==> src/rtl/fifo_sync_param.sv <==
// ---------------------------------------------------------------------------
// fifo_sync_param
//
// Single-clock FIFO with an arbitrary depth (>= 2, not limited to powers of
// two), a selectable read mode, run-time almost-full/almost-empty thresholds,
// an occupancy count and a synchronous flush.
//
// Parameters
//   DATA_WIDTH  width of data_in / data_out
//   DEPTH       number of entries (>= 2)
//   FWFT        0 = standard read (data_out registered, valid the cycle after
//               an accepted read); 1 = first-word-fall-through (head word
//               shown combinationally whenever the FIFO is not empty)
//   CW          derived width of count and the threshold inputs
//
// Ports
//   clk, rst_n        rising-edge clock, asynchronous active-low reset
//   wr_en, data_in    write request and data
//   rd_en             read request (pops the head in FWFT mode)
//   flush             synchronous clear; overrides wr_en / rd_en that cycle
//   af_level          almostfull  = count >= af_level
//   ae_level          almostempty = count <= ae_level
//   data_out          read data
//   full, empty       count == DEPTH / count == 0
//   count             current occupancy
//   wr_ack            previous cycle's write was accepted
//   overflow          previous cycle's write was rejected because full
//   underflow         previous cycle's read was rejected because empty
// ---------------------------------------------------------------------------
module fifo_sync_param #(
  parameter int  DATA_WIDTH = 16,
  parameter int  DEPTH      = 8,
  parameter int  FWFT       = 0,
  localparam int CW         = $clog2(DEPTH + 1)
) (
  input  logic                  clk,
  input  logic                  rst_n,
  input  logic                  wr_en,
  input  logic                  rd_en,
  input  logic                  flush,
  input  logic [DATA_WIDTH-1:0] data_in,
  input  logic [CW-1:0]         af_level,
  input  logic [CW-1:0]         ae_level,
  output logic [DATA_WIDTH-1:0] data_out,
  output logic                  full,
  output logic                  empty,
  output logic                  almostfull,
  output logic                  almostempty,
  output logic [CW-1:0]         count,
  output logic                  wr_ack,
  output logic                  overflow,
  output logic                  underflow
);

  localparam int            PW        = (DEPTH > 1) ? $clog2(DEPTH) : 1;
  localparam logic [PW-1:0] LAST_PTR  = PW'(DEPTH - 1);
  localparam logic [CW-1:0] DEPTH_CNT = CW'(DEPTH);

  logic [DATA_WIDTH-1:0] mem [DEPTH];
  logic [PW-1:0]         wr_ptr;
  logic [PW-1:0]         rd_ptr;
  logic [CW-1:0]         count_r;
  logic                  wr_acc;
  logic                  rd_acc;
  logic                  wr_ack_r;
  logic                  overflow_r;
  logic                  underflow_r;

  // Pointers wrap explicitly at DEPTH-1 so non-power-of-two depths work.
  function automatic logic [PW-1:0] ptr_inc(input logic [PW-1:0] p);
    return (p == LAST_PTR) ? '0 : p + PW'(1);
  endfunction

  // Status is derived from the registered count only; thresholds are live
  // inputs and act without a clock. An af_level above DEPTH can never be
  // reached, so almostfull then stays low.
  assign full        = (count_r == DEPTH_CNT);
  assign empty       = (count_r == '0);
  assign almostfull  = (count_r >= af_level);
  assign almostempty = (count_r <= ae_level);
  assign count       = count_r;

  assign wr_ack      = wr_ack_r;
  assign overflow    = overflow_r;
  assign underflow   = underflow_r;

  // A flush swallows both requests of its cycle. When full, a simultaneous
  // read is still accepted but the write is not (and vice versa when empty),
  // because acceptance looks at the state before this edge.
  assign wr_acc = wr_en & ~full  & ~flush;
  assign rd_acc = rd_en & ~empty & ~flush;

  // Control state: pointers, occupancy and handshake pulses.
  always_ff @(posedge clk or negedge rst_n) begin
    if (!rst_n) begin
      wr_ptr      <= '0;
      rd_ptr      <= '0;
      count_r     <= '0;
      wr_ack_r    <= 1'b0;
      overflow_r  <= 1'b0;
      underflow_r <= 1'b0;
    end else if (flush) begin
      wr_ptr      <= '0;
      rd_ptr      <= '0;
      count_r     <= '0;
      wr_ack_r    <= 1'b0;
      overflow_r  <= 1'b0;
      underflow_r <= 1'b0;
    end else begin
      if (wr_acc) begin
        wr_ptr <= ptr_inc(wr_ptr);
      end
      if (rd_acc) begin
        rd_ptr <= ptr_inc(rd_ptr);
      end
      case ({wr_acc, rd_acc})
        2'b10:   count_r <= count_r + CW'(1);
        2'b01:   count_r <= count_r - CW'(1);
        default: count_r <= count_r;
      endcase
      wr_ack_r    <= wr_acc;
      overflow_r  <= wr_en & full;
      underflow_r <= rd_en & empty;
    end
  end

  // Storage array; contents survive reset and flush, only pointers move.
  always_ff @(posedge clk) begin
    if (wr_acc) begin
      mem[wr_ptr] <= data_in;
    end
  end

  generate
    if (FWFT != 0) begin : g_fwft
      // Head word is visible with zero latency; forced to zero while empty so
      // the output is defined during and after reset.
      assign data_out = empty ? '0 : mem[rd_ptr];
    end else begin : g_std
      logic [DATA_WIDTH-1:0] dout_r;

      // Registered read port: updates only on an accepted read and holds
      // through rejected reads and flushes.
      always_ff @(posedge clk or negedge rst_n) begin
        if (!rst_n) begin
          dout_r <= '0;
        end else if (rd_acc) begin
          dout_r <= mem[rd_ptr];
        end
      end

      assign data_out = dout_r;
    end
  endgenerate

endmodule

==> config.mk <==
export PLATFORM = ihp-sg13g2
export DESIGN_NAME = fifo_sync_param
export DESIGN_NICKNAME = d
export VERILOG_FILES = /design/src/rtl/fifo_sync_param.sv
export SDC_FILE = /design/constraint.sdc
export NUM_CORES = 1
export LEC_CHECK = 0
export ABC_AREA = 1
export BUFFER_PORTS_ARGS = -buffer_cell sg13g2_buf_2
export CELL_PAD_IN_SITES_DETAIL_PLACEMENT = 1
export CELL_PAD_IN_SITES_GLOBAL_PLACEMENT = 1
export CORE_ASPECT_RATIO = 2
export CORE_MARGIN = 18
export CORE_UTILIZATION = 54
export CTS_BUF_LIST = sg13g2_buf_8
export CTS_CLUSTER_DIAMETER = 100
export DETAILED_ROUTE_END_ITERATION = 7
export PLACE_DENSITY_LB_ADDON = 0.08
export SYNTH_ARGS = -nofsm -noshare
export SYNTH_HDL_FRONTEND = slang
export SYNTH_SLANG_ARGS = --single-unit
==> constraint.sdc <==
create_clock -name clk -period 2.3 [get_ports clk]
set_clock_uncertainty 0.05 [all_clocks]
set_input_delay 0.46 -clock clk [delete_from_list [all_inputs] [get_ports clk]]
set_output_delay 0.46 -clock clk [all_outputs]
set_load 0.01 [all_outputs]
==> qor.log, run 1 <==
[timing] Final Setup Violations 0
[final_layout] Antenna diodes 0
[global_route] number of global-route vias before repair 6,346
[cts] CTS buffer count 49
[synthesis] post-synthesis sequential area ratio 0.564
[route] DR WL/cell 28.6 um
[cts] number of sinks handled by clock tree synthesis 157
[critical_path] WP data arrival 1.82 ns
[floorplanning] number of well taps 0
[critical_path] Worst Path Max Fanout 8
[min_path] hold path start data_out[15]$_DFFE_PN0P_
[critical_path] worst reg-to-reg path cell count 9
[cts] clock edge transition at the registers on the reported setup and hold paths 0.03 ns
[global_route] Metal4 track demand over resource 0.00558
[min_path] worst hold path cell count 2
[global_route] global-route wire length before repair 45,700 um
[floorplanning] overall die height 261 um
[place] placed instance area 14,900 um2
[place] half-perimeter wire length after detailed placement 22,200 um
[critical_path] crit path kind reg -> reg
[cts] maximum count of clock buffers along a single path 3
[cts] Post CTS Setup Buffer Count 0
[global_route] Global Route Metal2 Usage 0.297
[global_route] Metal3 GRT Util 0.137
[cts] H-tree levels 5
[timing] share of the cycle needed by the critical path after routing 0.735
[flow_run] MaxCap Viol Count 0
[power] highest ir drop seen on vdd 8.69 mV
[critical_path] startpoint of the most critical setup path rd_ptr[2]$_DFFE_PN0P_
[global_route] aggregate global-route resource usage 0.106
[final_layout] final cell area excluding filler cells 16,100 um2
[cts] TritonCTS clock tree built
[power] static leakage power 536 nW
[route] drt total wl 29,200 um
[floorplanning] core box area 24,900 um2
[cts] source-to-sink clock delay at the later pin of the worst-skew pair 0.30 ns
[timing] relative slew slack 0.862
[timing] Final Hold Viols 0
[critical_path] Critical Path RT 2.42 ns
[synthesis] number of distinct library cells after synthesis 30
[synthesis] Yosys Warn Count 1
[min_path] path type of the worst min-delay path reg -> reg
[global_route] global route overflow 0
[place] count of port buffers added during placement 55
[timing] pins over their fanout limit 1
[timing] peak clock frequency supported by timing 0.592 GHz
[global_route] grt peak-use layer Metal2
[route] DRC violation count after routing 0
[run_status] failing checks fanout limit
[final_layout] share of layout cells above drive strength 1 0.136
[timing] shortest clock period the worst path allows after layout 1.69 ns
[synthesis] prevailing post-synth register cell sg13g2_dfrbpq_1
[timing] max-slew violation count 0
[critical_path] cell type group with the largest total delay on the critical path buffers and inverters
[cts] Root Buffer sg13g2_buf_8
[final_layout] final core utilization 0.646
[power] power per cell area 580 nW/um2
[place] final RePlAce weighted congestion 0.529
[route] initial drt markers 388
[timing] Worst Max-Slew Pin Slew 0.346 ns
[floorplanning] area enclosed by the die boundary 38,700 um2
[route] Pre-Repair DR Iteration Count 4
[route] Antenna Violating Nets Remaining 0
[route] total vias in the final route 6,041
[critical_path] CP dominant cell by count sg13g2_buf_1
[critical_path] CP Cell Sequence buf_1 > buf_1 > buf_1 > buf_1 > a21oi_1 > o21ai_1 > a21oi_1 > a221oi_1 > o21ai_1
[critical_path] crit end category flop
[cts] Resized cells post-CTS 0
[global_route] number of antenna violations at the first check in global routing 0
[critical_path] number of buffers and inverters on the critical path 4
[floorplanning] number of ports placed on the die boundary 56
[cts] Hold-fix buffers, CTS 0
[global_route] pin count of the biggest net entering global routing 17
[critical_path] kind of start point of the critical path flop
[critical_path] Critical Path Slowest Stage Cell sg13g2_buf_1
[floorplanning] starting density of the core 0.547
[timing] Setup TNS 0 ns
[final_layout] nets 1,049
[synthesis] summed instance area of the synthesized netlist 13,600 um2
[final_layout] Area Overhead vs Synth 18.2%
[floorplanning] Row Count 59
[run_status] status finished with violations
[final_layout] fill cell instance count of the final layout 1,614
[floorplanning] DIE WIDTH 148 um
[synthesis] total of flip-flops plus latches after synthesis 157
[timing] setup repair after global routing missed its margin false
[synthesis] synthesized instance count 779
[route] via density per instance 5.92
[critical_path] Crit. path cell count 9
[critical_path] Largest stage delay, worst path 0.23 ns
[synthesis] mean instance size in the synthesized netlist 17.5 um2
[critical_path] beginning of the worst register-to-register path rd_ptr[2]$_DFFE_PN0P_
## layer usage
layer   vias up  part of all wire  wire [um]
Metal5        -                 0          0
Metal4        0             0.047       1360
Metal3      149              0.36      10600
Metal2     2821              0.59      17300
Metal1     3071                 -          -
## area by class of cell
type | count | area [um2] | share of cell area
Clock buffer | 49 | 1160 | 0.0717
Multi-Input combinational cell | 464 | 4780 | 0.297
Timing Repair Buffer | 125 | 1010 | 0.0628
Inverter | 95 | 532 | 0.0330
Clock inverter | 3 | 16.3 | 0.00101
Tie cell | 128 | 929 | 0.0576
Sequential cell | 157 | 7690 | 0.477
## final timing paths
check	slack (ns)	to
worst max-delay path	0.61	data_out[15]$_DFFE_PN0P_
worst max register to register	0.61	data_out[15]$_DFFE_PN0P_
worst min register to register	0.24	data_out[15]$_DFFE_PN0P_
min in group asynchronous	0.34	data_out[13]$_DFFE_PN0P_
worst min-delay path	0.24	data_out[15]$_DFFE_PN0P_
max in group asynchronous	1.32	data_out[15]$_DFFE_PN0P_
## state kept, by name (all words and copies together), names as in the netlist
name and count:
count 4, data_out 16, mem 128, overflow 1, rd_ptr 3, underflow 1
wr_ack 1, wr_ptr 3
## worst reg2reg max path, stage delays in order (launching register included)
cell	delay [ns]
sg13g2_dfrbpq_1	0.18
sg13g2_buf_1	0.21
sg13g2_buf_1	0.23
sg13g2_buf_1	0.19
sg13g2_buf_1	0.20
sg13g2_a21oi_1	0.07
sg13g2_o21ai_1	0.07
sg13g2_a21oi_1	0.10
sg13g2_a221oi_1	0.17
sg13g2_o21ai_1	0.09
## metrics by stage
stage / power [mW] / setup slack [ns] / hold WS [ns] / instances
3_3_place_gp: 6.84 / 0.516 / 0.230 / 969
2_1_floorplan: 6.28 / 0.864 / 0.229 / 906
3_5_place_dp: 6.95 / 0.415 / 0.231 / 969
5_1_grt: 9.76 / 0.428 / 0.262 / 1021
6_report: 9.34 / 0.610 / 0.238 / 1021
4_1_cts: 9.36 / 0.613 / 0.240 / 1021
## Yosys cell counts, types with 2 or more instances
master | count | area share
sg13g2_a21o_1 | 5 | 0.0047
sg13g2_a21oi_1 | 59 | 0.039
sg13g2_a21oi_2 | 2 | 0.0021
sg13g2_a221oi_1 | 11 | 0.012
sg13g2_a22oi_1 | 11 | 0.0087
sg13g2_and3_1 | 4 | 0.0037
sg13g2_buf_1 | 39 | 0.021
sg13g2_buf_2 | 11 | 0.0073
sg13g2_buf_4 | 4 | 0.0043
sg13g2_buf_8 | 8 | 0.014
sg13g2_dfrbpq_1 | 157 | 0.56
sg13g2_inv_1 | 91 | 0.036
sg13g2_inv_2 | 2 | 0.0011
sg13g2_inv_4 | 2 | 0.0016
sg13g2_mux2_1 | 64 | 0.085
sg13g2_nand2_1 | 101 | 0.054
sg13g2_nand2_2 | 14 | 0.011
sg13g2_nand2b_1 | 3 | 0.0020
sg13g2_nand3_1 | 6 | 0.0040
sg13g2_nand3b_1 | 2 | 0.0019
sg13g2_nor2_1 | 17 | 0.0090
sg13g2_nor2_2 | 7 | 0.0056
sg13g2_nor2b_1 | 4 | 0.0027
sg13g2_nor2b_2 | 2 | 0.0019
sg13g2_nor3_1 | 4 | 0.0027
sg13g2_nor3_2 | 3 | 0.0036
sg13g2_o21ai_1 | 143 | 0.095
## cells in the final DEF (no fill, tap or decap), types with 5 or more instances in the layout
master / Yosys / layout
sg13g2_dfrbpq_1: 157 / 157
sg13g2_o21ai_1: 143 / 143
sg13g2_tiehi: 1 / 128
sg13g2_nand2_1: 101 / 101
sg13g2_inv_1: 91 / 94
sg13g2_buf_1: 39 / 67
sg13g2_mux2_1: 64 / 64
sg13g2_a21oi_1: 59 / 59
sg13g2_buf_2: 11 / 58
sg13g2_buf_8: 8 / 49
sg13g2_nor2_1: 17 / 17
sg13g2_nand2_2: 14 / 14
sg13g2_a22oi_1: 11 / 11
sg13g2_a221oi_1: 11 / 11
sg13g2_nor2_2: 7 / 7
sg13g2_nand3_1: 6 / 6
sg13g2_a21o_1: 5 / 5
## cell families after synthesis
logic type / synth area share
compound gates: 0.162
xor+xnor: 0.00106
buf+inv: 0.0851
flops: 0.564
mux: 0.0851
other cells: 0.000532
simple gates: 0.103
## power by group
group	internal, mW	switching [mW]	total (mW)
clock	1.56	0.831	2.39
combinational	0.704	1.11	1.82
sequential	4.87	0.267	5.13
No activity file was read; power rests on OpenSTA's default activity.
==> run 2: changes to the inputs <==
--- a/config.mk
+++ b/config.mk
@@ -11,7 +11,7 @@
 export CELL_PAD_IN_SITES_GLOBAL_PLACEMENT = 1
 export CORE_ASPECT_RATIO = 2
 export CORE_MARGIN = 18
-export CORE_UTILIZATION = 54
+export CORE_UTILIZATION = 50
 export CTS_BUF_LIST = sg13g2_buf_8
 export CTS_CLUSTER_DIAMETER = 100
 export DETAILED_ROUTE_END_ITERATION = 7
==> constraint.sdc (replaced) <==
create_clock -name clk -period 1.6 [get_ports clk]
set_clock_uncertainty 0.05 [all_clocks]
set_input_delay 0.32 -clock clk [delete_from_list [all_inputs] [get_ports clk]]
set_output_delay 0.32 -clock clk [all_outputs]
set_load 0.01 [all_outputs]
==> run 2 against run 1 <==
Effect of this change:
- the flow still finishes with violations (fanout limit)
- first-iteration DRC count fell by 15%
- hold slack got worse by 0.094 ns
- sequential power rose by 43%
- cell count rose by 1.5%
- combinational power rose by 49%
- global-route usage fell by 0.70 points
- utilization fell by 3.3 points
- count of clock-buffer cells in the layout did not move
- critical path type is now reg -> out
- largest cell class unchanged
==> qor.log, run 2 (same netlist as run 1, synthesis figures left out) <==
[global_route] aggregate global-route resource usage 0.0986 [-0.00696]
[power] Gate power share 0.200 [+0.005]
[route] Metal3 routed wirelength 10,600 um [+0.57%]
[timing] shortest clock period the worst path allows after layout 1.51 ns
[critical_path] crit path kind reg -> out
[flow_run] MaxCap Viol Count 0 [unchanged]
[place] worst-case setup slack after placement 0.0443 ns [-0.371 ns]
[timing] Final Setup Violations 0 [unchanged]
[cts] H-tree levels 5 [unchanged]
[power] Int Power 10.3 mW [+45%]
[cts] TritonCTS clock tree built
[route] Pre-Repair DR Iteration Count 4 [unchanged]
[global_route] number of antenna violations at the first check in global routing 0 [unchanged]
[timing] Setup TNS 0 ns [unchanged]
[run_status] failing checks fanout limit
[critical_path] WP data arrival 1.14 ns [-0.68 ns]
[final_layout] Reg area 7690 um2 [unchanged]
[timing] relative slew slack 0.882 [+0.0195]
[route] DR WL/cell 28.1 um [-2.0%]
[critical_path] kind of start point of the critical path flop
[place] placed instance area 15,200 um2 [+2.0%]
[final_layout] nets 1,064 [+1.4%]
[cts] CTS buffer count 49 [unchanged]
[critical_path] crit end category primary output
[floorplanning] overall die height 270 um [+3.4%]
[run_status] status finished with violations
[route] drt total wl 29,100 um [-0.51%]
[timing] Worst Max-Slew Pin Slew 0.297 ns [-0.0489 ns]
[cts] clock edge transition at the registers on the reported setup and hold paths 0.03 ns [about the same]
[power] static leakage power 639 nW [+19%]
[cts] Resized cells post-CTS 0 [unchanged]
[final_layout] register with the most flip-flops mem
[place] half-perimeter wire length after detailed placement 22,300 um [+0.64%]
[timing] Final WS setup 0.0938 ns [-0.516 ns]
[cts] Hold-fix buffers, CTS 0 [unchanged]
[power] power dissipated by switching net loads 3.19 mW [+44%]
[place] count of port buffers added during placement 55 [unchanged]
[floorplanning] number of ports placed on the die boundary 56 [unchanged]
[floorplanning] DIE WIDTH 153 um [+3.0%]
[place] final RePlAce weighted congestion 0.501 [-5.4%]
[route] uppermost routed layer Metal5
[final_layout] Antenna diodes 0 [unchanged]
[timing] pins over their fanout limit 1 [unchanged]
[route] Antenna Violating Nets Remaining 0 [unchanged]
[floorplanning] Row Count 61 [+3.4%]
[floorplanning] starting density of the core 0.509 [-0.0376]
[route] via density per instance 5.77 [-2.5%]
[global_route] number of global-route vias before repair 6,412 [+1.0%]
[final_layout] final core utilization 0.613 [-0.0331]
[power] power per cell area 823 nW/um2 [+42%]
[cts] source-to-sink clock delay at the later pin of the worst-skew pair 0.30 ns [about the same]
[floorplanning] core box area 26,800 um2 [+7.4%]
[final_layout] area used by multi-input combinational logic 4780 um2 [unchanged]
[global_route] global route overflow 0 [unchanged]
[power] fraction of power spent switching nets 0.236 [-0.000734]
[timing] max-slew violation count 0 [unchanged]
[cts] Root Buffer sg13g2_buf_8
[route] Detail Route Metal4 WL 1400 um [+3.1%]
[final_layout] fill cell instance count of the final layout 1,751 [+8.5%]
[timing] Final Hold Viols 0 [unchanged]
[final_layout] most common cell after layout, fill and taps aside sg13g2_dfrbpq_1
[route] Metal2 wire length 17,000 um [-1.7%]
[power] clock power share 0.255 [about the same]
[cts] number of sinks handled by clock tree synthesis 157 [unchanged]
[route] total vias in the final route 5,978 [-1.0%]
[timing] peak clock frequency supported by timing 0.664 GHz
[cts] maximum count of clock buffers along a single path 3 [unchanged]
[global_route] global-route wire length before repair 45,600 um [-0.33%]
[min_path] path type of the worst min-delay path in -> reg
[final_layout] share of layout cells above drive strength 1 0.164 [+0.0280]
[final_layout] final cell area excluding filler cells 16,400 um2 [+1.9%]
[cts] Post CTS Setup Buffer Count 0 [unchanged]
[global_route] pin count of the biggest net entering global routing 17 [unchanged]
[power] highest ir drop seen on vdd 11.2 mV [+28%]
[critical_path] worst setup slack for register-to-register paths 0.16 ns [-0.45 ns]
[floorplanning] number of well taps 0 [unchanged]
[route] DRC violation count after routing 0 [unchanged]
[critical_path] Critical Path RT 1.23 ns [-1.19 ns]
[critical_path] Worst Path Max Fanout 5 [-3]
[final_layout] commonest cells after routing, fill and taps aside sg13g2_dfrbpq_1 (157), sg13g2_o21ai_1 (143), sg13g2_tiehi (128)
[power] proportion of power drawn by flip-flops and latches 0.545 [-0.004]
[floorplanning] area enclosed by the die boundary 41,200 um2 [+6.5%]
[route] initial drt markers 329 [-15%]
[final_layout] Area Overhead vs Synth 20.4%
[timing] share of the cycle needed by the critical path after routing 0.941
[timing] setup repair after global routing missed its margin false
[final_layout] flip-flop count of the largest register after layout 128 [unchanged]
-- run 2: power groups by stage --
stage	clock, mW	sequential [mW]	combinational, mW
floorplan	0	7.32	1.70
global placement	0	7.37	2.59
detailed placement	0	7.41	2.71
CTS	3.48	7.37	2.74
global route	3.65	7.45	3.05
finish	3.45	7.36	2.71
-- run 2: cell type report --
type | count | share of cell area
flip-flops and latches | 157 | 0.468
multi-input cells | 464 | 0.291
repair buffers | 140 | 0.0801
clock buffers | 49 | 0.0704
tie cells | 128 | 0.0566
inverters | 95 | 0.0324
clock inverters | 3 | 0.000994
-- run 2: worst max-delay path, cell delays in order, from the launching register on --
cell,delay [ns]
sg13g2_dfrbpq_1,0.19
sg13g2_buf_1,0.13
sg13g2_inv_1,0.13
sg13g2_a21oi_1,0.10
sg13g2_nand3b_1,0.09
sg13g2_o21ai_1,0.09
sg13g2_buf_2,0.10
-- run 2: final timing paths --
| kind | start | end | cells past startpoint |
|---|---|---|---|
| min in group asynchronous | rst_n | underflow$_DFF_PN0_ | 1 |
| max in group asynchronous | rst_n | data_out[12]$_DFFE_PN0P_ | 2 |
| min | flush | wr_ptr[2]$_DFFE_PN0P_ | 2 |
| max reg2reg | count[1]$_DFFE_PN0P_ | mem[4][13]$_DFFE_PP_ | 10 |
| max | count[2]$_DFFE_PN0P_ | almostfull | 6 |
| min reg2reg | data_out[11]$_DFFE_PN0P_ | data_out[11]$_DFFE_PN0P_ | 2 |
-- run 2: stage by stage --
stage          instances  power, mW  hold slack (ns)
3_5_place_dp         984       10.1            0.240
4_1_cts             1036       13.6            0.125
5_1_grt             1036       14.2            0.106
3_3_place_gp         984       9.95            0.230
2_1_floorplan        906       9.02            0.229
6_report            1036       13.5            0.144
-- run 2: layer usage --
metal | global-route usage | up-vias
Metal1 | - | 3107
Metal4 | 0.00232 | 2
Metal3 | 0.127 | 131
Metal2 | 0.285 | 2738
Metal5 | 0 | -
==> run 3: changes to the inputs <==
--- a/config.mk
+++ b/config.mk
@@ -5,13 +5,11 @@
 export SDC_FILE = /design/constraint.sdc
 export NUM_CORES = 1
 export LEC_CHECK = 0
-export ABC_AREA = 1
 export BUFFER_PORTS_ARGS = -buffer_cell sg13g2_buf_2
 export CELL_PAD_IN_SITES_DETAIL_PLACEMENT = 1
 export CELL_PAD_IN_SITES_GLOBAL_PLACEMENT = 1
 export CORE_ASPECT_RATIO = 2
-export CORE_MARGIN = 18
-export CORE_UTILIZATION = 50
+export CORE_UTILIZATION = 52
 export CTS_BUF_LIST = sg13g2_buf_8
 export CTS_CLUSTER_DIAMETER = 100
 export DETAILED_ROUTE_END_ITERATION = 7
==> run 3 against run 2 <==
Effect of this change:
- the run still ends with fanout limit unresolved
- non-clock buffer count down 24
- largest power group unchanged
- clock power about the same
- largest cell class unchanged
- sequential share of layout area increased by 1.4 points
- synthesized cell count decreased by 32%
- power down 15%
- sequential power fell by 9.5%
- die area down 5.7%
- highest routed layer is now Metal4
- worst setup slack improved by 0.0079 ns
- first-iteration DRC count down 45%
- via count shrank 23%
- maximum frequency up 0.53%
- routed wire length down 17%
==> qor.log, run 3 <==
[final_layout] area used by multi-input combinational logic 4960 um2 [+3.7%]
[route] Metal2 wire length 14,500 um [-15%]
[cts] Post CTS Setup Buffer Count 0 [unchanged]
[critical_path] cell type group with the largest total delay on the critical path simple AND/OR/NAND/NOR gates
[synthesis] area leader, netlist sg13g2_dfrbpq_1
[timing] peak clock frequency supported by timing 0.667 GHz [+0.53%]
[cts] clock edge transition at the registers on the reported setup and hold paths 0.02 ns [about the same]
[critical_path] capturing point of the worst reg2reg path mem[7][10]$_DFFE_PP_
[final_layout] Reg area 7690 um2 [about the same]
[timing] Setup TNS 0 ns [unchanged]
[floorplanning] number of ports placed on the die boundary 56 [unchanged]
[critical_path] critical path capture point almostfull
[cts] Hold-fix buffers, CTS 0 [unchanged]
[critical_path] beginning of the worst register-to-register path count[1]$_DFFE_PN0P_
[timing] Final Hold Viols 0 [unchanged]
[synthesis] Yosys Warn Count 1 [unchanged]
[timing] setup repair after global routing missed its margin false
[synthesis] most instantiated library cell after synthesis sg13g2_dfrbpq_1
[critical_path] WP data arrival 1.13 ns [about the same]
[route] initial drt markers 181 [-45%]
[critical_path] Worst Path Max Fanout 6 [+1]
[timing] share of the cycle needed by the critical path after routing 0.936 [-0.00492]
[critical_path] worst reg-to-reg path cell count 6 [-4]
[timing] pins over their fanout limit 1 [unchanged]
[run_status] failing checks fanout limit
[critical_path] CP dominant cell by count sg13g2_buf_2
[timing] Final Setup Violations 0 [unchanged]
[route] uppermost routed layer Metal4
[final_layout] most common cell after layout, fill and taps aside sg13g2_dfrbpq_1
[critical_path] Critical Path RT 1.23 ns [about the same]
[cts] number of sinks handled by clock tree synthesis 157 [unchanged]
[route] via density per instance 5.96 [+3.3%]
[floorplanning] Row Count 59 [-3.3%]
[cts] CTS buffer count 49 [unchanged]
[final_layout] fill cell instance count of the final layout 1,410 [-19%]
[critical_path] crit path kind reg -> out
[run_status] status finished with violations
[power] highest ir drop seen on vdd 10.3 mV [-7.3%]
[floorplanning] core box area 25,200 um2 [-6.1%]
[final_layout] Area Overhead vs Synth 19.4%
[global_route] number of global-route vias before repair 5,188 [-19%]
[global_route] global route overflow 0 [unchanged]
[timing] shortest clock period the worst path allows after layout 1.50 ns [-0.00787 ns]
[floorplanning] area enclosed by the die boundary 38,800 um2 [-5.7%]
[floorplanning] number of well taps 0 [unchanged]
[final_layout] commonest cells after routing, fill and taps aside sg13g2_dfrbpq_1 (156), sg13g2_mux2_1 (128), sg13g2_tiehi (128)
[place] half-perimeter wire length after detailed placement 18,000 um [-20%]
[timing] relative slew slack 0.845 [-0.0369]
[synthesis] post-synthesis sequential area ratio 0.575 [+0.0115]
[critical_path] kind of start point of the critical path flop
[critical_path] Largest stage delay, worst path 0.18 ns [about the same]
[timing] max-slew violation count 0 [unchanged]
[cts] maximum count of clock buffers along a single path 3 [unchanged]
[route] Pre-Repair DR Iteration Count 4 [unchanged]
[final_layout] flip-flop count of the largest register after layout 128 [unchanged]
[cts] Root Buffer sg13g2_buf_8
[route] DR WL/cell 31.3 um [+12%]
[power] static leakage power 621 nW [-2.8%]
[synthesis] number of distinct library cells after synthesis 33 [+10%]
[synthesis] share of the synthesized area in the top cell type 0.575 [+0.0115]
[global_route] pin count of the biggest net entering global routing 17 [unchanged]
[route] Metal3 routed wirelength 9340 um [-12%]
[synthesis] total of flip-flops plus latches after synthesis 157 [unchanged]
[global_route] aggregate global-route resource usage 0.0873 [-0.0113]
[power] power per cell area 722 nW/um2 [-12%]
[global_route] global-route wire length before repair 37,900 um [-17%]
[route] Antenna Violating Nets Remaining 0 [unchanged]
[place] final RePlAce weighted congestion 0.484 [-3.5%]
[critical_path] worst setup slack for register-to-register paths 0.18 ns [+0.02 ns]
[route] DRC violation count after routing 0 [unchanged]
[critical_path] startpoint of the most critical setup path count[0]$_DFFE_PN0P_
[critical_path] Crit. path cell count 7 [+1]
[synthesis] mean instance size in the synthesized netlist 25.3 um2 [+44%]
[synthesis] synthesized instance count 529 [-32%]
[place] count of port buffers added during placement 55 [unchanged]
[critical_path] number of buffers and inverters on the critical path 2 [-1]
[min_path] path type of the worst min-delay path in -> reg
[floorplanning] DIE WIDTH 148 um [-2.9%]
[critical_path] CP Cell Sequence buf_2 > nor2b_2 > nor2_1 > o21ai_1 > a221oi_1 > or3_1 > buf_2
[synthesis] prevailing post-synth register cell sg13g2_dfrbpq_1
[synthesis] summed instance area of the synthesized netlist 13,400 um2 [-2.0%]
[cts] H-tree levels 5 [unchanged]
[global_route] number of antenna violations at the first check in global routing 0 [unchanged]
[route] total vias in the final route 4,577 [-23%]
[critical_path] crit end category primary output
[route] drt total wl 24,100 um [-17%]
[floorplanning] overall die height 262 um [-2.9%]
[cts] TritonCTS clock tree built
[cts] source-to-sink clock delay at the later pin of the worst-skew pair 0.30 ns [about the same]
[final_layout] share of layout cells above drive strength 1 0.188 [+0.0234]
[final_layout] Antenna diodes 0 [unchanged]
[timing] Worst Max-Slew Pin Slew 0.389 ns [+0.0926 ns]
[critical_path] Critical Path Slowest Stage Cell sg13g2_dfrbpq_1
[route] Detail Route Metal4 WL 214 um [-85%]
[power] total power after layout 11.5 mW [-15%]
[synthesis] top cell types by occurrence after synthesis sg13g2_dfrbpq_1 (157), sg13g2_mux2_1 (128), sg13g2_a21oi_1 (35)
[flow_run] MaxCap Viol Count 0 [unchanged]
[final_layout] register with the most flip-flops mem
[synthesis] largest cells by area after synthesis sg13g2_dfrbpq_1 (58%), sg13g2_mux2_1 (17%), sg13g2_mux4_1 (9.4%), sg13g2_a21oi_1 (2.4%), sg13g2_nor2_1 (1.7%)
[final_layout] nets 796 [-25%]
[floorplanning] starting density of the core 0.531 [+0.0221]
==> run 3: changes by cell type after synthesis, sizes merged, moves of 10 or more <==
| cell | before | now |
|---|---|---|
| a21oi | 61 | 36 |
| mux4 | 0 | 33 |
| nand2 | 115 | 7 |
| nor2b | 6 | 22 |
| o21ai | 143 | 5 |
| inv | 95 | 7 |
| a22oi | 11 | 1 |
| mux2 | 64 | 128 |
==> run 3: cell type report <==
type,instances,share of cell area
flip-flops and latches,157,0.482
multi-input cells,308,0.311
repair buffers,116,0.0729
clock buffers,49,0.0724
tie cells,128,0.0582
inverters,7,0.00250
clock inverters,3,0.00102
==> run 3: cells by family after synthesis <==
kind of cell | count (synthesis) | share of synthesized area
xor+xnor | 5 | 0.00543
simple gates | 94 | 0.0622
buf+inv | 63 | 0.0535
other cells | 1 | 0.000543
flops | 157 | 0.575
mux | 161 | 0.268
compound gates | 48 | 0.0353
==> run 3: tightest hold or removal path: cells and delay by family <==
kind,cells,cell delay (ns)
simple gates,2,0.12
buf+inv,1,0.06
==> run 3: worst min path at each step <==
stage,end,start,cells after the start,slack (ns)
4_1_cts,overflow$_DFF_PN0_,wr_en,3,0.17
3_5_place_dp,data_out[3]$_DFFE_PN0P_,data_out[3]$_DFFE_PN0P_,2,0.24
5_1_grt,overflow$_DFF_PN0_,flush,3,0.17
6_report,overflow$_DFF_PN0_,flush,3,0.19
2_1_floorplan,mem[3][2]$_DFFE_PP_,mem[3][2]$_DFFE_PP_,1,0.25
3_3_place_gp,data_out[2]$_DFFE_PN0P_,data_out[2]$_DFFE_PN0P_,2,0.24
==> run 3: repair_timing <==
action,in CTS,in global routing
setup endpoints to repair,1,2
resized for setup,1,5
pin swaps,0,2
==> run 3: through the flow <==
step,instances,utilization,worst slack (ns),hold slack [ns],cell area [um2]
2_1_floorplan,656,-,0.306,0.248,14300
3_3_place_gp,716,0.587,0.0800,0.243,14800
3_5_place_dp,716,0.587,0.0330,0.243,14800
4_1_cts,768,0.634,0.0227,0.169,15900
5_1_grt,768,0.634,0.000976,0.172,16000
6_report,768,0.634,0.102,0.189,16000
==> run 3: where the power goes <==
part           internal [mW]  switching (mW)  total, mW
sequential              6.36           0.297       6.66
clock                   2.24            1.19       3.43
combinational          0.844           0.589       1.43
==> run 3: per-layer routing <==
metal	track usage	vias to the layer above
Metal5	0	-
Metal2	0.240	2147
Metal3	0.121	34
Metal4	0	0
Metal1	-	2396
